--- src/rtl/ltssm_substate_sequencer_if.sv ---
// Request/finish bundle between the LTSSM sequencer and its TX/RX sub-LTSSMs.
// The master side is the sequencer. The slave side is the link-control and sub-LTSSM environment.
interface ltssm_substate_sequencer_if;
    logic       enable;
    logic       retrain;
    logic       txFinish;
    logic       rxFinish;
    logic [3:0] rxExitTo;
    logic [3:0] substate;
    logic       reqTx;
    logic       reqRx;
    logic       forceDetect;
    logic       linkUp;
    logic       linkFail;
    logic [3:0] retryCount;

    modport master (
        input  enable, retrain, txFinish, rxFinish, rxExitTo,
        output substate, reqTx, reqRx, forceDetect, linkUp, linkFail, retryCount
    );

    modport slave (
        output enable, retrain, txFinish, rxFinish, rxExitTo,
        input  substate, reqTx, reqRx, forceDetect, linkUp, linkFail, retryCount
    );
endinterface

--- src/rtl/ltssm_substate_sequencer.sv ---
// Walks the TX/RX sub-LTSSMs from detectQuiet to L0, one substate request at a time.
// Each request has a watchdog, and the link has a budget for consecutive failures.
module ltssm_substate_sequencer #(
    parameter int         WATCHDOG_CYCLES = 1024,
    parameter int         MAX_RETRIES     = 4,
    parameter logic [3:0] L0_CODE         = 4'd10
) (
    input logic                        clk,
    input logic                        reset,
    ltssm_substate_sequencer_if.master bus
);
    localparam int              WD_W      = $clog2(WATCHDOG_CYCLES);
    localparam logic [WD_W-1:0] WD_LAST   = WD_W'(WATCHDOG_CYCLES - 1);
    localparam logic [3:0]      MAX_LIMIT = 4'(MAX_RETRIES);

    typedef enum logic [2:0] {
        IDLE,
        ISSUE,
        WAIT,
        DECIDE,
        FORCE,
        L0
    } SeqState;

    SeqState         state;
    logic            txDone;
    logic            rxDone;
    logic [3:0]      exitLatch;
    logic [WD_W-1:0] watchdog;

    logic       txDoneNow;
    logic       rxDoneNow;
    logic       bothDone;
    logic       exitIllegal;
    logic       decideFail;
    logic       goForce;
    logic       failNow;
    logic [3:0] bumpedCount;
    logic       budgetSpent;

    // The done check counts finishes arriving in the current cycle.
    // Completion therefore beats a watchdog expiry in the same cycle.
    always_comb begin
        txDoneNow   = txDone | bus.txFinish;
        rxDoneNow   = rxDone | bus.rxFinish;
        bothDone    = txDoneNow & rxDoneNow;
        exitIllegal = (exitLatch > L0_CODE) ||
                      ((exitLatch == 4'd0) && (bus.substate != 4'd0));
        decideFail  = (state == DECIDE) && (exitLatch != L0_CODE) && exitIllegal;
        goForce     = ((state == WAIT) && !bothDone && (watchdog == WD_LAST)) ||
                      ((state == L0) && bus.retrain);
        failNow     = decideFail | goForce;
        bumpedCount = (bus.retryCount == 4'hF) ? 4'hF : bus.retryCount + 4'd1;
        budgetSpent = (bumpedCount >= MAX_LIMIT);
    end

    always_ff @(posedge clk or posedge reset) begin
        if (reset) begin
            state           <= IDLE;
            txDone          <= 1'b0;
            rxDone          <= 1'b0;
            exitLatch       <= 4'd0;
            watchdog        <= '0;
            bus.substate    <= 4'd0;
            bus.reqTx       <= 1'b0;
            bus.reqRx       <= 1'b0;
            bus.forceDetect <= 1'b0;
            bus.linkUp      <= 1'b0;
            bus.linkFail    <= 1'b0;
            bus.retryCount  <= 4'd0;
        end else if (!bus.enable) begin
            state           <= IDLE;
            txDone          <= 1'b0;
            rxDone          <= 1'b0;
            exitLatch       <= 4'd0;
            watchdog        <= '0;
            bus.substate    <= 4'd0;
            bus.reqTx       <= 1'b0;
            bus.reqRx       <= 1'b0;
            bus.forceDetect <= 1'b0;
            bus.linkUp      <= 1'b0;
            bus.linkFail    <= 1'b0;
            bus.retryCount  <= 4'd0;
        end else begin
            bus.reqTx       <= 1'b0;
            bus.reqRx       <= 1'b0;
            bus.forceDetect <= 1'b0;

            if (failNow) begin
                bus.retryCount <= bumpedCount;
                if (budgetSpent) begin
                    bus.linkFail <= 1'b1;
                end
            end

            case (state)
                IDLE: begin
                    if (!bus.linkFail) begin
                        state        <= ISSUE;
                        bus.substate <= 4'd0;
                        bus.reqTx    <= 1'b1;
                        bus.reqRx    <= 1'b1;
                    end
                end

                ISSUE: begin
                    txDone   <= 1'b0;
                    rxDone   <= 1'b0;
                    watchdog <= '0;
                    state    <= WAIT;
                end

                WAIT: begin
                    watchdog <= watchdog + WD_W'(1);
                    if (bus.txFinish) begin
                        txDone <= 1'b1;
                    end
                    // Only the first RX finish of an attempt supplies the exit code.
                    if (bus.rxFinish && !rxDone) begin
                        rxDone    <= 1'b1;
                        exitLatch <= bus.rxExitTo;
                    end
                    if (bothDone) begin
                        state <= DECIDE;
                    end
                end

                DECIDE: begin
                    if (exitLatch == L0_CODE) begin
                        state          <= L0;
                        bus.linkUp     <= 1'b1;
                        bus.retryCount <= 4'd0;
                    end else if (decideFail) begin
                        if (budgetSpent) begin
                            state <= IDLE;
                        end else begin
                            state        <= ISSUE;
                            bus.substate <= 4'd0;
                            bus.reqTx    <= 1'b1;
                            bus.reqRx    <= 1'b1;
                        end
                    end else begin
                        state        <= ISSUE;
                        bus.substate <= exitLatch;
                        bus.reqTx    <= 1'b1;
                        bus.reqRx    <= 1'b1;
                    end
                end

                FORCE: begin
                    // forceDetect is the request here, so go back to WAIT without a new req pulse.
                    txDone   <= 1'b0;
                    rxDone   <= 1'b0;
                    watchdog <= '0;
                    state    <= bus.linkFail ? IDLE : WAIT;
                end

                L0: begin
                end

                default: begin
                    state <= IDLE;
                end
            endcase

            if (goForce) begin
                state           <= FORCE;
                bus.forceDetect <= 1'b1;
                bus.substate    <= 4'd0;
                bus.linkUp      <= 1'b0;
                txDone          <= 1'b0;
                rxDone          <= 1'b0;
                watchdog        <= '0;
            end
        end
    end
endmodule

--- src/flat_wrapper.sv ---
// flat-port wrapper written by rule: the top's interface ports become plain ports
module ltssm_substate_sequencer_flat 
#(
    parameter int         WATCHDOG_CYCLES = 1024,
    parameter int         MAX_RETRIES     = 4,
    parameter logic [3:0] L0_CODE         = 4'd10
)
  (clk, reset, bus_enable, bus_retrain, bus_txFinish, bus_rxFinish, bus_rxExitTo, bus_substate, bus_reqTx, bus_reqRx, bus_forceDetect, bus_linkUp, bus_linkFail, bus_retryCount);
  ltssm_substate_sequencer_if bus_i ();
  input logic clk;
  input logic reset;
  input wire logic [$bits(bus_i.enable)-1:0] bus_enable;
  input wire logic [$bits(bus_i.retrain)-1:0] bus_retrain;
  input wire logic [$bits(bus_i.txFinish)-1:0] bus_txFinish;
  input wire logic [$bits(bus_i.rxFinish)-1:0] bus_rxFinish;
  input wire logic [$bits(bus_i.rxExitTo)-1:0] bus_rxExitTo;
  output wire logic [$bits(bus_i.substate)-1:0] bus_substate;
  output wire logic [$bits(bus_i.reqTx)-1:0] bus_reqTx;
  output wire logic [$bits(bus_i.reqRx)-1:0] bus_reqRx;
  output wire logic [$bits(bus_i.forceDetect)-1:0] bus_forceDetect;
  output wire logic [$bits(bus_i.linkUp)-1:0] bus_linkUp;
  output wire logic [$bits(bus_i.linkFail)-1:0] bus_linkFail;
  output wire logic [$bits(bus_i.retryCount)-1:0] bus_retryCount;
  assign bus_i.enable = bus_enable;
  assign bus_i.retrain = bus_retrain;
  assign bus_i.txFinish = bus_txFinish;
  assign bus_i.rxFinish = bus_rxFinish;
  assign bus_i.rxExitTo = bus_rxExitTo;
  assign bus_substate = bus_i.substate;
  assign bus_reqTx = bus_i.reqTx;
  assign bus_reqRx = bus_i.reqRx;
  assign bus_forceDetect = bus_i.forceDetect;
  assign bus_linkUp = bus_i.linkUp;
  assign bus_linkFail = bus_i.linkFail;
  assign bus_retryCount = bus_i.retryCount;
  ltssm_substate_sequencer #(.WATCHDOG_CYCLES(WATCHDOG_CYCLES), .MAX_RETRIES(MAX_RETRIES), .L0_CODE(L0_CODE)) u_core (.clk(clk), .reset(reset), .bus(bus_i));
endmodule
--- config.mk ---
export PLATFORM = ihp-sg13g2
export DESIGN_NAME = ltssm_substate_sequencer_flat
export DESIGN_NICKNAME = d
export VERILOG_FILES = /design/src/rtl/ltssm_substate_sequencer_if.sv /design/src/rtl/ltssm_substate_sequencer.sv /design/src/flat_wrapper.sv
export SDC_FILE = /design/constraint.sdc
export NUM_CORES = 1
export LEC_CHECK = 0
export ABC_AREA = 1
export BUFFER_PORTS_ARGS = -buffer_cell sg13g2_buf_2
export CAP_MARGIN = 20
export CORE_MARGIN = 22
export CORE_UTILIZATION = 41
export CTS_BUF_LIST = sg13g2_buf_16
export CTS_CLUSTER_SIZE = 6
export DETAILED_ROUTE_END_ITERATION = 8
export PLACE_DENSITY = 0.73
export SLEW_MARGIN = 20
export SYNTH_ARGS = -nofsm -noshare
export SYNTH_HDL_FRONTEND = slang
export SYNTH_SLANG_ARGS = --single-unit
--- constraint.sdc ---
create_clock -name clk -period 1.18 [get_ports clk]
set_input_delay 0.177 -clock clk [delete_from_list [all_inputs] [get_ports clk]]
set_output_delay 0.177 -clock clk [all_outputs]
set_load 0.02 [all_outputs]
* After elaboration in Yosys (flattened, before gate mapping)
Cells that the tools add are included.
** Cells by class
- Add/sub/neg operators :: 2
- $lt $le $gt $ge :: 2
- Eq/ne operators :: 24
- Muxes and demuxes :: 50
- Bitwise operators :: 4
- Reductions and logical operators :: 22
** Operators by type and width (count)
- two-way mux 4 bit :: 14
- two-way mux 1 bit :: 22
- two-way mux 10 bit :: 2
- case mux 10 bit (2 select lines) :: 1
- case mux 3 bit (6 select lines) :: 1
- two-way mux 3 bit :: 5
- inequality test 4 x 3 -> 1 bit (second input constant) :: 3
- adder 10 x 1 -> 10 bit (second input constant) :: 1
- equality test 10 bit (second input constant) :: 1
- AND reduction 2 bit :: 5
- equality test 4 bit (second input constant) :: 2
- inequality test 2 x 1 -> 1 bit (second input constant) :: 4
- inequality test 4 x 2 -> 1 bit (second input constant) :: 2
- inequality test 4 bit (second input constant) :: 2
- case mux 4 bit (2 select lines) :: 1
- logical AND 1 bit :: 7
- equality test 3 x 2 -> 1 bit (second input constant) :: 2
- equality test 3 bit (second input constant) :: 2
- inequality test 3 x 1 -> 1 bit (second input constant) :: 2
- case mux 1 bit (2 select lines) :: 3
- inequality test 5 bit (second input constant) :: 1
- adder 4 x 1 -> 4 bit (second input constant) :: 1
- greater-or-equal comparator 4 x 3 -> 1 bit (second input constant) :: 1
- > comparator 4 bit (second input constant) :: 1
- 14 further kinds :: 18
** Word-level totals
- Register bits :: 31
- Input port bits :: 10
- Output and inout bits :: 13
- Word-level logic and storage cells :: 115

* Longest topological paths before layout
- Word-level depth :: 11
- Depth in mapped cells :: 11

* Worst setup path after synthesis
Ideal clock, no wire load.
- Path kind :: reg2reg
- From :: reg u_core.state[0]
- To :: reg u_core.bus.substate[0] (netlist name)
- Library setup time :: 0.118 ns
- Data arrival time :: 0.913 ns
- Data required time :: 1.062 ns
- Path slack :: 0.148 ns
- Cell stages (with the launch flop) :: 11
- Path buffers :: 0
- Period minus slack after synthesis :: 1.032 ns
- Path through :: dfrbpq_1 > inv_2 > nor2_2 > nand2_2 > nor2_2 > nand4_1 > nand2_1 > nand2_2 > nand2_2 > nand2_1 > nand2_1
** On the way
- Word-level cells in the longest chain between the ends :: 8
- Elaborated cells between the ends (all ways) :: 20
- Those cells by class :: 7 x eq/ne; 5 x mux; 8 x reduce/logical
** RTL lines
- from (decl) :: RTL line ltssm_substate_sequencer.sv:25 : SeqState state;
- from (signal assigned) :: RTL line ltssm_substate_sequencer.sv:155 : state <= bus.linkFail ? IDLE : WAIT;
- equality test 3 x 2 -> 1 bit :: RTL line ltssm_substate_sequencer.sv:49, ltssm_substate_sequencer.sv:96
- logical AND 1 bit (2 in series) :: RTL line ltssm_substate_sequencer.sv:49 : decideFail = (state == DECIDE) && (exitLatch != L0_CODE) && exitIllegal;
- two-way mux 4 bit :: RTL line ltssm_substate_sequencer.sv:133 : end else if (decideFail) begin
- two-way mux 4 bit :: RTL line ltssm_substate_sequencer.sv:129 : if (exitLatch == L0_CODE) begin
- case mux 4 bit (2 select lines) :: RTL line ltssm_substate_sequencer.sv:96 : case (state)
- two-way mux 4 bit :: RTL line ltssm_substate_sequencer.sv:166 : if (goForce) begin
- two-way mux 4 bit :: RTL line ltssm_substate_sequencer.sv:71 : end else if (!bus.enable) begin
Several ways; a longest one is shown, not always the timed one. The select of a mux whose other input is x is not followed.
A chain may end at the register's enable or synchronous reset.

* Worst setup path after layout
- From :: reg u_core.watchdog[1]
- To :: reg u_core.bus.retryCount[2] (netlist name)
** On the way
- Word-level cells in the longest chain between the ends :: 8
** RTL lines
- from (decl) :: RTL line ltssm_substate_sequencer.sv:29 : logic [WD_W-1:0] watchdog;
- from (signal assigned) :: RTL line ltssm_substate_sequencer.sv:114 : watchdog <= watchdog + WD_W'(1);
- equality test 10 bit * :: RTL line ltssm_substate_sequencer.sv:50 : goForce = ((state == WAIT) && !bothDone && (watchdog == WD_LAST)) ||
- logical AND 1 bit * :: RTL line ltssm_substate_sequencer.sv:50
- logical OR 1 bit * :: RTL line ltssm_substate_sequencer.sv:50
- OR 1 bit * :: RTL line ltssm_substate_sequencer.sv:52 : failNow = decideFail | goForce;
- two-way mux 4 bit * :: RTL line ltssm_substate_sequencer.sv:89 : if (failNow) begin
- two-way mux 4 bit :: RTL line ltssm_substate_sequencer.sv:129
- two-way mux 4 bit * :: RTL line ltssm_substate_sequencer.sv:96
- two-way mux 4 bit * :: RTL line ltssm_substate_sequencer.sv:71
Mark *: on every way between the ends. The rest lies on a longest branch, timed or not.

==> metrics.md <==
| Metric | Value |
|---|---|
| Status | completed |
| Total Wirelength | 5420 microns |
| Row cnt | 22 |
| Syn Nets | 226 |
| Initial Util | 0.427 |
| Cells after DPL | 250 |
| Yosys cell types | 24 |
| Total core area | 7150 sq um |
| Largest net degree at the start of global routing | 9 |
| Tot Pwr | 0.00331 W |
| TritonCTS clock tree | done |
| Startpoint Class | flop |
| Worst setup margin | 77.1 ps |
| Top-count cell post-synth | nand2_1 |
| DRT Pass-1 Iters | 4 |
| Total CTS buffers | 9 |
| Max layer used | Metal4 |
| Commonest cells post-synth | nand2_1 (36), inv_1 (32), dfrbpq_1 (31), nor2_1 (25), nand3_1 (19) |
| Pre-CTS WS | -16.8 ps |
| Fill cells | 411 |
| Mapped Avg Cell Area | 14.1 sq um |
| Vias | 1,492 |
| Final TNS setup | 0 ps |
| Tcrit/Tclk final | 0.935 |
| Worst hold slack | 194 ps |
| Critical path data required time | 1220 ps |
| Area grow syn2layout | 25.8% |
| Crit path arrival time | 1140 ps |
| Synth Flop Type | dfrbpq_1 |
| Vias per cell | 5.53 |
| Remaining Overflow, GRT | 0 |
| Clock Sinks | 31 |
| Inserted Diodes | 0 |
| Max VDD drop | 0.00551 V |
| Hold Violations, Final | 0 |
| Global placement routability congestion | 0.498 |
| Share of cells above drive strength 1 | 0.226 |
| Htree depth | 3 |
| Die Ht | 130 microns |
| First-pass GRT wire length | 8730 microns |
| Synth area leaders | dfrbpq_1 (50%), nand2_1 (8.6%), nor2_1 (6.0%) |
| Mapped Area | 3050 sq um |
| Hold WC Path Type | primary input to flop |
| Relative slew slack | 0.878 |
| # setup viols final | 0 |
| Clock Pin Slew Worst Setup and Hold Paths | 20 ps |
| Yosys reg bits | 31 |
| Final HPWL DP | 4130 microns |
| WL/cell | 20.1 microns |
| Max_cap viols | 0 |
| Post-route minimum period | 1100 ps |
| Clk_skew | 3.03 ps |
| Layout Nets | 281 |
| Max Slew Vio Count | 0 |
| Worst Path Class, Setup | flop to flop |
| Tot GR Track Use | 0.0461 |
| P_leak | 229 nW |
| Layout Cells excl Fill | 270 |
| Port buffer count | 22 |
| RSZ-0062 raised after global routing | true |
| Tightest Pin Transition | 307 ps |
| Top Ports | 23 |
| Max Clk Rate | 0.907 GHz |
| PwrDens | 864 nW/um^2 |
| Clock Tree Buf Depth | 2 |
| Syn Inst Count | 216 |
| Worst-Skew Late Latency | 160 ps |
| DR WL Metal3 | 2330 microns |
| Worst-path fanout max | 7 |
| Die W | 130 microns |
| Post-route DRC | 0 |
| Register area | 1520 sq um |
| DIE AREA | 17,000 sq um |
| Area of the multi-input gates | 1310 sq um |
| Root Driver | buf_16 |
| Sequential share of the synthesized area | 0.498 |
| Post-synth top area share | 0.498 |
| Initial antenna violation count | 0 |
| Synth area leader | dfrbpq_1 |
| Max-fanout violation count | 0 |
| Metal2 WL | 2930 microns |
| Crit end category | flop |
| Synth warnings | 1 |
| TAP cells | 0 |
| Metal4 WL | 156 microns |
| Final ANT Viol Nets | 0 |
| Vias in the first global route | 1,500 |
| Initial DRC count | 72 |
## sequential cells by signal, summed over array words and instances, names as in the netlist
name and count:
u_core.bus.retryCount 4, u_core.bus.forceDetect 1, u_core.rxDone 1, u_core.exitLatch 4, u_core.bus.reqTx 1, u_core.bus.substate 4
u_core.state 3, u_core.txDone 1, u_core.bus.linkFail 1, u_core.watchdog 10, u_core.bus.linkUp 1
## what timing repair did
item	4_1_cts	5_1_grt
hold buffers	0	0
resized for setup	0	7
pin swaps	1	9
endpoints found under the setup margin	5	18
setup buffers	2	8
## path summary, 6_finish.rpt
| kind | start | endpoint | slack (ps) | depth (start not counted) |
|---|---|---|---|---|
| worst max-delay path | u_core.watchdog[1] | u_core.bus.retryCount[2] | 80 | 10 |
| worst min-delay path | bus_rxExitTo[1] | u_core.exitLatch[1] | 190 | 3 |
| worst max register to register | u_core.watchdog[1] | u_core.bus.retryCount[2] | 80 | 10 |
| worst min register to register | u_core.watchdog[7] | u_core.watchdog[7] | 280 | 2 |
| max in group asynchronous | reset | u_core.watchdog[7] | 520 | 3 |
| min in group asynchronous | reset | u_core.bus.linkUp | 370 | 2 |
## worst max-delay path: stages (launching register included)
cell and delay (ps):
dfrbpq_1 170, nand3_1 140, nor2_2 110, nand3_1 90
buf_4 100, nor2_2 60, nor2_2 60, nand2_2 90
nand2_2 80, nor2_2 50, nor2_1 40
## through the flow
stage	utilization	instance area [sq um]
after floorplan	-	3050
after global placement	0.465	3320
after detailed placement	0.465	3320
after CTS	0.526	3760
after global routing	0.537	3830
final	0.537	3830
## cells in the final DEF, fill, tap and decap left out
cell	n
buf_4	1
nor3_1	6
nand2_2	6
inv_1	31
a221oi_1	1
dfrbpq_2	3
nand2_1	36
nand2b_1	2
nand3_1	19
nor2b_1	2
dfrbpq_1	28
nor2b_2	1
nor2_1	24
a22oi_1	1
buf_2	23
nand3b_1	3
a21oi_1	15
buf_1	23
nor3_2	2
a21oi_2	1
o21ai_1	13
nor4_1	1
nand4_1	2
and2_1	1
nor2_2	10
xnor2_1	1
buf_16	9
inv_2	5
## cells by family (layout without fill, tap and decap cells)
group	Yosys count	count (layout)	share of synthesized area
buffers and inverters	38	92	0.0762
AND/OR/NAND/NOR	115	115	0.326
AO/OA/AOI/OAI	31	31	0.0946
XOR/XNOR	1	1	0.00476
flip-flops	31	31	0.498
## area by class of cell
cell class,instances,share of cell area
Clock buffer,9,0.106
Clock inverter,1,0.00142
Inverter,35,0.0521
Multi-Input combinational cell,147,0.341
Sequential cell,31,0.398
Timing Repair Buffer,47,0.102
## power by group
group | internal (W) | total, W | switching, W
Combinational | 0.0000997 | 0.000274 | 0.000175
Clock | 0.00111 | 0.00148 | 0.000377
Sequential | 0.00152 | 0.00155 | 0.0000330
## routing by layer
layer,vias to the layer above,global-route usage
Metal5,-,0
Metal4,0,0
Metal3,21,0.0703
Metal2,644,0.120
Metal1,827,-
Power figures use the tool's default switching activity.
